**config.mk**
```make
export PLATFORM = asap7
export DESIGN_NAME = pipe_fetch_queue_flat
export DESIGN_NICKNAME = d
export VERILOG_FILES = /design/src/rtl/pipe_fetch_queue_if.sv /design/src/rtl/pipe_fetch_queue.sv /design/src/flat_wrapper.sv
export SDC_FILE = /design/constraint.sdc
export NUM_CORES = 1
export LEC_CHECK = 0
export ABC_AREA = 1
export BUFFER_PORTS_ARGS = -buffer_cell BUFx2_ASAP7_75t_R
export CORE_AREA = 1 1 18.8 19
export CORNER = TC
export DETAILED_ROUTE_END_ITERATION = 8
export DIE_AREA = 0 0 19.8 20
export SYNTH_ARGS = -nofsm -noshare
export SYNTH_HDL_FRONTEND = slang
export SYNTH_SLANG_ARGS = --single-unit
```
**constraint.sdc**
```tcl
# times in ps, capacitances in fF
create_clock -name clock -period 350 [get_ports clock]
set_clock_uncertainty 10 [all_clocks]
set_input_delay 105 -clock clock [delete_from_list [all_inputs] [get_ports clock]]
set_output_delay 105 -clock clock [all_outputs]
set_load 2 [all_outputs]
```
**src/rtl/pipe_fetch_queue_if.sv**
```systemverilog
// Handshake bundle between fetch, the fetch queue and decode.
// The slave modport is the queue's view; the master modport is the pipeline side.
interface pipe_fetch_queue_if #(
  parameter int AW = 1
);
  logic          f_valid;
  logic [31:0]   f_inst;
  logic [31:0]   f_pc4;
  logic          redirect;
  logic          d_ready;
  logic          f_ready;
  logic          d_valid;
  logic [31:0]   d_inst;
  logic [31:0]   d_pc4;
  logic [AW:0]   count;

  modport slave (
    input  f_valid, f_inst, f_pc4, redirect, d_ready,
    output f_ready, d_valid, d_inst, d_pc4, count
  );

  modport master (
    output f_valid, f_inst, f_pc4, redirect, d_ready,
    input  f_ready, d_valid, d_inst, d_pc4, count
  );
endinterface

```
**src/rtl/pipe_fetch_queue.sv**
```systemverilog
// Circular fetch-to-decode queue replacing the IF/ID register; absorbs decode
// stalls and flushes wrong-path words on redirect. Outputs depend on registered state only.
module pipe_fetch_queue #(
  parameter int DEPTH = 2,
  parameter int AW    = 1
) (
  input logic              clock,
  input logic              reset,
  pipe_fetch_queue_if.slave fq
);

  localparam logic [AW:0] FULL = (AW+1)'(DEPTH);

  logic [63:0]   mem_q [DEPTH];
  logic [AW-1:0] wp_q, wp_d;
  logic [AW-1:0] rp_q, rp_d;
  logic [AW:0]   count_q, count_d;
  logic          push;
  logic          pop;

  // f_ready looks only at occupancy so the PC enable never sees d_ready.
  assign fq.f_ready = (count_q < FULL);
  assign fq.d_valid = (count_q != '0);
  assign fq.d_inst  = fq.d_valid ? mem_q[rp_q][63:32] : 32'h0;
  assign fq.d_pc4   = fq.d_valid ? mem_q[rp_q][31:0]  : 32'h0;
  assign fq.count   = count_q;

  assign push = fq.f_valid & fq.f_ready & ~fq.redirect;
  assign pop  = fq.d_valid & fq.d_ready & ~fq.redirect;

  always_comb begin
    wp_d    = wp_q;
    rp_d    = rp_q;
    count_d = count_q;
    if (fq.redirect) begin
      wp_d    = '0;
      rp_d    = '0;
      count_d = '0;
    end else begin
      if (push) begin
        wp_d = wp_q + AW'(1);
      end
      if (pop) begin
        rp_d = rp_q + AW'(1);
      end
      if (push && !pop) begin
        count_d = count_q + (AW+1)'(1);
      end else if (pop && !push) begin
        count_d = count_q - (AW+1)'(1);
      end
    end
  end

  always_ff @(posedge clock) begin
    if (reset) begin
      wp_q    <= '0;
      rp_q    <= '0;
      count_q <= '0;
    end else begin
      wp_q    <= wp_d;
      rp_q    <= rp_d;
      count_q <= count_d;
    end
  end

  // Storage is never reset; d_valid masks stale contents.
  always_ff @(posedge clock) begin
    if (push) begin
      mem_q[wp_q] <= {fq.f_inst, fq.f_pc4};
    end
  end

endmodule

```
**src/flat_wrapper.sv**
```systemverilog
// flat-port wrapper written by rule: the top's interface ports become plain ports
module pipe_fetch_queue_flat 
#(
  parameter int DEPTH = 2,
  parameter int AW    = 1
)
  (clock, reset, fq_f_valid, fq_f_inst, fq_f_pc4, fq_redirect, fq_d_ready, fq_f_ready, fq_d_valid, fq_d_inst, fq_d_pc4, fq_count);
  pipe_fetch_queue_if #(.AW(AW)) fq_i ();
  input logic clock;
  input logic reset;
  input wire logic [$bits(fq_i.f_valid)-1:0] fq_f_valid;
  input wire logic [$bits(fq_i.f_inst)-1:0] fq_f_inst;
  input wire logic [$bits(fq_i.f_pc4)-1:0] fq_f_pc4;
  input wire logic [$bits(fq_i.redirect)-1:0] fq_redirect;
  input wire logic [$bits(fq_i.d_ready)-1:0] fq_d_ready;
  output wire logic [$bits(fq_i.f_ready)-1:0] fq_f_ready;
  output wire logic [$bits(fq_i.d_valid)-1:0] fq_d_valid;
  output wire logic [$bits(fq_i.d_inst)-1:0] fq_d_inst;
  output wire logic [$bits(fq_i.d_pc4)-1:0] fq_d_pc4;
  output wire logic [$bits(fq_i.count)-1:0] fq_count;
  assign fq_i.f_valid = fq_f_valid;
  assign fq_i.f_inst = fq_f_inst;
  assign fq_i.f_pc4 = fq_f_pc4;
  assign fq_i.redirect = fq_redirect;
  assign fq_i.d_ready = fq_d_ready;
  assign fq_f_ready = fq_i.f_ready;
  assign fq_d_valid = fq_i.d_valid;
  assign fq_d_inst = fq_i.d_inst;
  assign fq_d_pc4 = fq_i.d_pc4;
  assign fq_count = fq_i.count;
  pipe_fetch_queue #(.DEPTH(DEPTH), .AW(AW)) u_core (.clock(clock), .reset(reset), .fq(fq_i));
endmodule
```
==> results of run 1 <==
-- path summary, 6_finish.rpt --
check	depth (start not counted)	endpoint	slack [ps]
max	5	fq_d_pc4[18]	-48
min	2	u_core.mem_q[0][62]$_DFFE_PP_	34
min reg2reg	2	u_core.mem_q[1][0]$_DFFE_PP_	55
max reg2reg	7	u_core.mem_q[0][33]$_DFFE_PP_	56
-- sequential cells by signal, indices dropped and copies added, names as in the netlist, named ones only --
signal,cells
u_core.fq.count,2
u_core.mem_q,128
u_core.wp_q,1
u_core.rp_q,1
-- per-stage QoR --
stage / cell area, sq um / utilization (%) / hold WS (ps) / total power (uW)
finish: 109 / 34.5 / 34.2 / 1420
global route: 109 / 34.5 / 28.2 / 1460
CTS: 108 / 34.2 / 30.2 / 1420
detailed placement: 97.4 / 30.8 / 54.8 / 876
global placement: 97.4 / 30.8 / 54.8 / 875
floorplan: 87.2 / - / 53.6 / 839
-- final cells by class --
type                       instances  area (sq um)  share of cell area (%)
tap                              132          3.85                    3.53
clock buffer                      26          5.73                    5.25
timing repair buffer             172          17.6                    16.1
clock inverter                     6         0.496                   0.454
multi-input combinational        405          39.4                    36.2
sequential                       133          38.8                    35.6
inverter                          71          3.18                    2.91
-- power by group through the flow --
stage	Sequential [uW]	Combinational, uW	Clock (uW)
after floorplan	638	201	0
after global placement	642	233	0
after detailed placement	641	234	0
after CTS	629	244	551
after global routing	633	260	566
final	630	246	545
-- kinds of logic after synthesis --
kind of cell,Yosys count
and+or+nand+nor,207
AOI/OAI and AO/OA,197
DFF,133
buffers and inverters,127
xor gates and xnor gates,1
-- timing repair --
action | 4_1_cts | 5_1_grt
cloned | 8 | 1
pin swaps | 1 | 3
gates resized for setup | 107 | 13
endpoints found under the setup margin | 64 | 64
hold buffers | 0 | 0
setup buffers | 2 | 0
-- cell usage after synthesis, drive strengths merged --
master	count	area share, %
OA211	64	8.6
XOR2	1	0.18
INV	71	3.6
BUF	56	7.5
OAI21	1	0.13
NAND2	134	14
AOI21	1	0.13
AOI211	2	0.40
OA21	65	7.6
AND2	1	0.10
NOR2	6	0.67
NOR3	1	0.18
DFFHQN	133	44
AND3	65	6.5
AO21	64	6.4
-- per-layer routing --
layer | GRT usage, % | part of all wire [%]
M2 | 14.8 | 43
M6 | 0 | 0
M3 | 11.4 | 44
M7 | 0 | 0
M4 | 2.06 | 8.0
M5 | 2.52 | 4.4
-- critical path, delay by kind of cell, from the launching register on --
kind | cells | cell delay, ps
flip-flops | 1 | 76
buffers and inverters | 3 | 73
AO/OA/AOI/OAI | 1 | 27
AND/OR/NAND/NOR | 1 | 14
==> results.cfg, run 1 <==
[sta]
final-hold-violation-count = 0
final_period_minus_worst_setup_slack_ps = 398
tightest_slew_ps = 126
finalSetupViolations = 64
timing.final.ws_setup_ps = -48.0
fin_tns_setup_ps = -2789
fmaxAchievable_ghz = 2.51
drv_slew = 0
unrepaired_setup_endpoints_after_global_routing = true
slew_headroom_pct = 60.5
finalCritPeriodShare_pct = 114

[floorplanning]
floorplan.die.width_um = 19.8
fp-row-count = 66
core_sq_um = 317
dieArea_sq_um = 396
num_io_pins = 137
die_h_um = 20
floorplan.initialDensity_pct = 27.6

[critical_path]
cp_cell_sequence = BUFx12f, BUFx12f, NAND2x1, OA211x2, BUFx3
slowest_stage = DFFHQNx3_ASAP7_75t_R
critical-path-top-cell-by-count = BUFx12f_ASAP7_75t_R
worstSetupEndpointType = output port
required_time_at_the_worst_slack_endpoint_ps = 235
path_class = register to output port
critical_path.max_fanout = 17
max_stage_delay_ps = 76
crit_path_start_kind = register
crit_arrival_ps = 283
worstReg2RegStart = u_core.fq.count[1]$_SDFFE_PP0P_

[power_and_ir_drop]
power.combinational.fraction_pct = 17.3
swShare_pct = 24.4
reg_power_share_pct = 44.3
power_per_standard_cell_area_nw_per_um2 = 13000
internal-power_uw = 1070
switchingPower_uw = 347
p_leak_uw = 0.112
clk_network_pwr_share_pct = 38.4
vdd.ir_drop.worst_mv = 3.52

[synthesis]
yosysWarnings = 1
share_of_the_yosys_chip_area_belonging_to_registers_pct = 44.5
synth_compound_gate_area_share_pct = 23.2
area_share_of_fa_ha_maj_cells_after_synthesis_pct = 0
syn-num-nets = 734
syn_area_per_cell_sq_um = 0.131
synthesis.area_sq_um = 87.2
xor_xnor_portion_of_the_synthesized_cell_area_pct = 0.184
postSynthCellCount = 665
post_synth_and_or_nand_nor_area_fraction_pct = 21.1
register_bit_count_reported_by_yosys = 133
count_of_unique_library_cells_instantiated_by_yosys = 20
main_combinational_cell_family_by_area_after_synthesis = compound AO/OA/AOI/OAI gates

[route]
wl_per_cell_um = 2.13
number_of_detailed_routing_iterations_run_before_antenna_repair = 3
vias = 6244
dr_wl_m3_um = 894
postRouteAntennaNets = 0
wirelength_m2_um = 871
wl_m4_um = 161
detail_route.drc_violations = 0
drt-vias-per-instance = 6.61
drt-total-wl_mm = 2.02
detail_route.iter0.violations = 135

[cells_and_area]
mostFrequentLayoutCells = DFFHQNx1_ASAP7_75t_R, NAND2x1_ASAP7_75t_R, BUFx2_ASAP7_75t_R
most_common_cell_after_layout_fill_and_taps_aside = DFFHQNx1_ASAP7_75t_R
syn2layout_area_growth_pct = 25.0
final_layout_size_suffix_gt1_share_pct = 43.2
n_fill_cell = 1504
final_nets = 869
n_antenna_cell = 0
non_filler_cells_final = 945

[outcome]
run_status = finished with violations
violations_in_the_final_reports = negative setup slack

[min_path]
timing.hold.worst.start = fq_f_inst[30]
hold_path.class = input port to register

[placement]
io_buffers = 136
globalplace.congestion = 0.529
place_ws_ps = 27.3
dpl.hpwl_mm = 1.25
placed_cells = 902

[clocking]
clk-insertion-delay-late_ps = 84
cts_tree = built
root_buffer = BUFx4_ASAP7_75t_R
tritoncts.num_buffers = 17
clock_path_buffers = 2
tritoncts_num_sinks = 133
cts.htree.levels = 4
clk_transition_reported_paths_ps = 17

[global_routing]
first_global_vias = 6016
globalRoute.totalOverflow = 0
grt_use_total_pct = 6.25
first_pass_grt_wire_length_mm = 3.11
maximum_number_of_pins_on_one_net_before_global_route_repair = 63

[run]
timing.max_cap.violations = 0
(Power assumes the default switching activity.)
==> run 2, diff against run 1 <==
- TNS_END_PERCENT: unset -> 30
==> run 2 against run 1 <==
The flow still finishes with violations (negative setup slack). Final cell count is the same. Die area stayed put. Maximum frequency is 0.19% higher. Sequential share of layout area rose by 0.36 points. Largest power group unchanged.
==> results.cfg, run 2 (synthesized netlist as in run 1, its figures left out) <==
[route]
number_of_detailed_routing_iterations_run_before_antenna_repair = 4
postRouteAntennaNets = 0
detail_route.drc_violations = 0
drt-total-wl_mm = 2.01
drt-vias-per-instance = 6.54
vias = 6178
wl_per_cell_um = 2.12
detail_route.iter0.violations = 155

[power_and_ir_drop]
swShare_pct = 24.4
reg_power_share_pct = 44.4
vdd.ir_drop.worst_mv = 3.67
switchingPower_uw = 346
clk_network_pwr_share_pct = 38.5
internal-power_uw = 1070
p_leak_uw = 0.109
power_per_standard_cell_area_nw_per_um2 = 13100
power.combinational.fraction_pct = 17.1

[global_routing]
maximum_number_of_pins_on_one_net_before_global_route_repair = 63
grt_use_total_pct = 6.23
first_global_vias = 5989
first_pass_grt_wire_length_mm = 3.10
globalRoute.totalOverflow = 0

[floorplanning]
dieArea_sq_um = 396
floorplan.initialDensity_pct = 27.6
core_sq_um = 317
die_h_um = 20
num_io_pins = 137
floorplan.die.width_um = 19.8
fp-row-count = 66

[placement]
place_ws_ps = 27.3
io_buffers = 136
globalplace.congestion = 0.529
dpl.hpwl_mm = 1.25

[critical_path]
crit_arrival_ps = 282
critical_path.max_fanout = 17
path_class = register to output port
required_time_at_the_worst_slack_endpoint_ps = 235
max_stage_delay_ps = 76
capture_point_of_the_worst_reg_to_reg_path = u_core.mem_q[0][33]$_DFFE_PP_
critical-path-top-cell-by-count = BUFx12f_ASAP7_75t_R
worstPathBufferInverterCount = 3
reg2reg_depth = 7
worst_path_dominant_cell_family = flip-flops
setup.reg_to_reg.worst_slack_ps = 55
cp_cell_sequence = BUFx12f, BUFx12f, NAND2x1, OA211x2, BUFx3
worstReg2RegStart = u_core.fq.count[1]$_SDFFE_PP0P_
worstSetupEndpointType = output port
slowest_stage = DFFHQNx3_ASAP7_75t_R
crit_path_start_kind = register

[clocking]
cts.htree.levels = 4
cts_tree = built
tritoncts_num_sinks = 133
root_buffer = BUFx4_ASAP7_75t_R
cts.hold.buffers_added = 0
clock_path_buffers = 2
clk_transition_reported_paths_ps = 16
clk-insertion-delay-late_ps = 84
tritoncts.num_buffers = 17

[cells_and_area]
most_common_cell_after_layout_fill_and_taps_aside = DFFHQNx1_ASAP7_75t_R
syn2layout_area_growth_pct = 23.8
n_antenna_cell = 0
n_fill_cell = 1518
largest-register = u_core.mem_q
largest_register_ffs = 128
final_nets = 869
final_layout_size_suffix_gt1_share_pct = 43.1
mostFrequentLayoutCells = DFFHQNx1_ASAP7_75t_R, NAND2x1_ASAP7_75t_R, BUFx2_ASAP7_75t_R

[sta]
fmaxAchievable_ghz = 2.52
drv_slew = 0
final-hold-violation-count = 0
tightest_slew_ps = 127
unrepaired_setup_endpoints_after_global_routing = true
finalSetupViolations = 64
fin_hold_ws_ps = 34.5
finalCritPeriodShare_pct = 113
final_period_minus_worst_setup_slack_ps = 397
fin_tns_setup_ps = -2775
timing.final.ws_setup_ps = -47.2
slew_headroom_pct = 60.3

[min_path]
hold_end = u_core.mem_q[0][62]$_DFFE_PP_
hold_path.class = input port to register
timing.hold.worst.start = fq_f_inst[30]
hold_path_stages = 2

[outcome]
run_status = finished with violations
violations_in_the_final_reports = negative setup slack

[run]
timing.max_cap.violations = 0
## run 2: cell types whose count changed in the layout (fill, tap and decap cells not counted)
cell and change:
NAND2x1_ASAP7_75t_R +1, NAND2x2_ASAP7_75t_R -1, BUFx6f_ASAP7_75t_R -9, BUFx12f_ASAP7_75t_R -2
BUFx2_ASAP7_75t_R +11
## run 2: per-layer routing
| metal | global-route usage (%) | routed length, um |
|---|---|---|
| M4 | 2.12 | 175 |
| M3 | 11.3 | 892 |
| M2 | 14.7 | 852 |
| M7 | 0 | 0 |
| M6 | 0 | 0 |
| M5 | 2.49 | 86 |
## run 2: how the worst max path moves through the flow
| stage | from | slack (ps) | cells past startpoint | endpoint |
|---|---|---|---|---|
| finish | register | -47 | 5 | fq_d_pc4[18] |
| global route | register | -58 | 5 | fq_d_inst[6] |
| CTS | register | -50 | 5 | fq_d_inst[15] |
| detailed placement | register | 27 | 4 | fq_d_pc4[18] |
| global placement | register | 29 | 4 | fq_d_inst[2] |
| floorplan | u_core.fq.count[1]$_SDFFE_PP0P_ | 19 | 5 | fq_d_inst[0] |
## run 2: power by group through the flow
| stage | logic (uW) | clock network [uW] | registers, uW |
|---|---|---|---|
| 5_1_grt | 257 | 566 | 633 |
| 3_5_place_dp | 234 | 0 | 641 |
| 6_report | 243 | 545 | 629 |
| 3_3_place_gp | 233 | 0 | 642 |
| 4_1_cts | 242 | 551 | 629 |
| 2_1_floorplan | 201 | 0 | 638 |
## run 2: stage by stage
step,cells,util [%],cell area (sq um),total power [uW]
after detailed placement,902,30.8,97.4,876
after CTS,944,33.9,107,1420
after global routing,945,34.1,108,1460
final,945,34.1,108,1420
after floorplan,665,-,87.2,839
after global placement,902,30.8,97.4,875
## run 2: timing repair
action,CTS,global route
endpoints found under the setup margin,64,64
cloned,8,1
gates resized for setup,88,7
pin swaps,1,4
setup buffers,2,0
## run 2: layout make-up
class	count	area, sq um	share of cell area [%]
timing repair buffer	172	16.5	15.3
multi-input combinational	405	39.4	36.5
clock buffer	26	5.73	5.31
sequential	133	38.8	35.9
inverter	71	3.18	2.94
tap	132	3.85	3.56
clock inverter	6	0.496	0.459
==> run 3, diff against run 2 <==
- MAX_ROUTING_LAYER: unset -> M5
- clock period: 350 -> 330 ps (I/O delays scaled with it)
==> run 3 against run 2 <==
The run still ends with negative setup slack unresolved. Clock-buffer cell count up 2. Non-clock buffer count increased by 1. Utilization rose by 0.26 points. Via count rose by 0.24%. Sequential power is 6.4% higher. Design area up 0.76%.
==> results.cfg, run 3 (synthesized netlist as in run 1, its figures left out) <==
[global_routing]
first_global_vias = 5760
grt_use_total_pct = 7.69
globalRoute.totalOverflow = 0
first_pass_grt_wire_length_mm = 2.96
maximum_number_of_pins_on_one_net_before_global_route_repair = 65

[floorplanning]
num_io_pins = 137
die_h_um = 20
core_sq_um = 317
fp-row-count = 66
floorplan.die.width_um = 19.8
dieArea_sq_um = 396
floorplan.initialDensity_pct = 27.6

[clocking]
cts.htree.levels = 4
clock_path_buffers = 2
clk_transition_reported_paths_ps = 15
cts.hold.buffers_added = 0
cts_tree = built
root_buffer = BUFx4_ASAP7_75t_R
tritoncts_num_sinks = 133
tritoncts.num_buffers = 17
clk-insertion-delay-late_ps = 84

[sta]
unrepaired_setup_endpoints_after_global_routing = true
final_period_minus_worst_setup_slack_ps = 400
drv_slew = 0
finalCritPeriodShare_pct = 121
slew_headroom_pct = 50.5
tightest_slew_ps = 159
fmaxAchievable_ghz = 2.50
finalSetupViolations = 65
final-hold-violation-count = 0
timing.final.ws_setup_ps = -70.0
fin_tns_setup_ps = -4104

[critical_path]
crit_path_start_kind = register
required_time_at_the_worst_slack_endpoint_ps = 221
worstPathBufferInverterCount = 3
cp_cell_sequence = BUFx6f, BUFx16f, NAND2x1, OA211x2, BUFx3
crit_arrival_ps = 291
path_class = register to output port
critical_path.max_fanout = 17
worstSetupEndpointType = output port
worst_path_dominant_cell_family = flip-flops
max_stage_delay_ps = 85
slowest_stage = DFFHQNx3_ASAP7_75t_R

[cells_and_area]
final_nets = 870
most_common_cell_after_layout_fill_and_taps_aside = DFFHQNx1_ASAP7_75t_R
n_antenna_cell = 0
mostFrequentLayoutCells = DFFHQNx1_ASAP7_75t_R, NAND2x1_ASAP7_75t_R, BUFx2_ASAP7_75t_R
final_cell_area_sq_um = 109
non_filler_cells_final = 945
largest_register_ffs = 128
n_fill_cell = 1489
syn2layout_area_growth_pct = 24.7
largest-register = u_core.mem_q
final_layout_size_suffix_gt1_share_pct = 43.7

[outcome]
run_status = finished with violations
violations_in_the_final_reports = negative setup slack

[route]
number_of_detailed_routing_iterations_run_before_antenna_repair = 4
detail_route.drc_violations = 0
detail_route.iter0.violations = 139
postRouteAntennaNets = 0
drt-vias-per-instance = 6.55
drt-total-wl_mm = 1.94
vias = 6193
wl_per_cell_um = 2.06

[placement]
io_buffers = 136
globalplace.congestion = 0.566
dpl-instance-area_sq_um = 98.0
placed_cells = 902
place_ws_ps = 20.7
dpl.hpwl_mm = 1.19

[power_and_ir_drop]
power_uw = 1460
power_per_standard_cell_area_nw_per_um2 = 13400
vdd.ir_drop.worst_mv = 3.27
p_leak_uw = 0.112

[run]
timing.max_cap.violations = 0

[min_path]
hold_path.class = input port to register
[run 3: cell types whose count changed in the layout (fill, tap and decap cells not counted), sizes merged]
cell | previous run | this run
INV | 77 | 74
BUF | 198 | 201
[run 3: final timing paths]
kind                                    from                       endpoint  slack (ps)  depth (start not counted)
max                                 register                    fq_d_pc4[2]         -70                          5
min                            fq_f_inst[25]  u_core.mem_q[0][57]$_DFFE_PP_          30                          2
max reg2reg  u_core.fq.count[1]$_SDFFE_PP0P_  u_core.mem_q[0][42]$_DFFE_PP_          27                          7
min reg2reg    u_core.mem_q[1][19]$_DFFE_PP_  u_core.mem_q[1][19]$_DFFE_PP_          55                          2
[run 3: cell type report]
type / count / area [sq um] / share of cell area (%)
Multi-Input combinational cell: 405 / 39.6 / 36.4
Clock buffer: 28 / 5.41 / 4.97
Timing Repair Buffer: 173 / 17.8 / 16.3
Sequential cell: 133 / 38.8 / 35.7
Clock inverter: 3 / 0.248 / 0.228
Tap cell: 132 / 3.85 / 3.54
Inverter: 71 / 3.15 / 2.89
[run 3: repair_timing]
item,CTS,global route
endpoints found under the setup margin,65,65
setup buffers,3,3
pin swaps,6,8
cloned,3,3
gates resized for setup,56,39
[run 3: worst reg2reg max path: stages, from the launching register on]
cell and delay, ps:
DFFHQNx1_ASAP7_75t_R 54, BUFx3_ASAP7_75t_R 28, NAND2x2_ASAP7_75t_R 16, NOR2x2_ASAP7_75t_R 21, NAND2x2_ASAP7_75t_R 17, BUFx24_ASAP7_75t_R 31, NAND2x1_ASAP7_75t_R 83, OA21x2_ASAP7_75t_R 27
[run 3: metrics by stage]
| step | hold slack [ps] | util [%] |
|---|---|---|
| after floorplan | 53.6 | - |
| after global placement | 54.8 | 31.0 |
| after detailed placement | 54.8 | 31.0 |
| after CTS | 25.3 | 33.5 |
| after global routing | 23.5 | 34.4 |
| final | 29.6 | 34.4 |
[run 3: power by group]
part	switching [uW]	internal [uW]	total, uW
Combinational	113	147	260
Sequential	47.6	621	669
Clock	194	338	532
Total	355	1110	1460
[run 3: per-layer routing]
metal  global-route usage (%)  routed length [um]  vias to the layer above
M1                          -                   -                     2479
M2                       13.6                 827                     3305
M3                       10.8                 861                      314
M4                       2.38                 171                       95
M5                       2.30                  84                        0
M6                          -                   0                        0
M7                          -                   0                        -
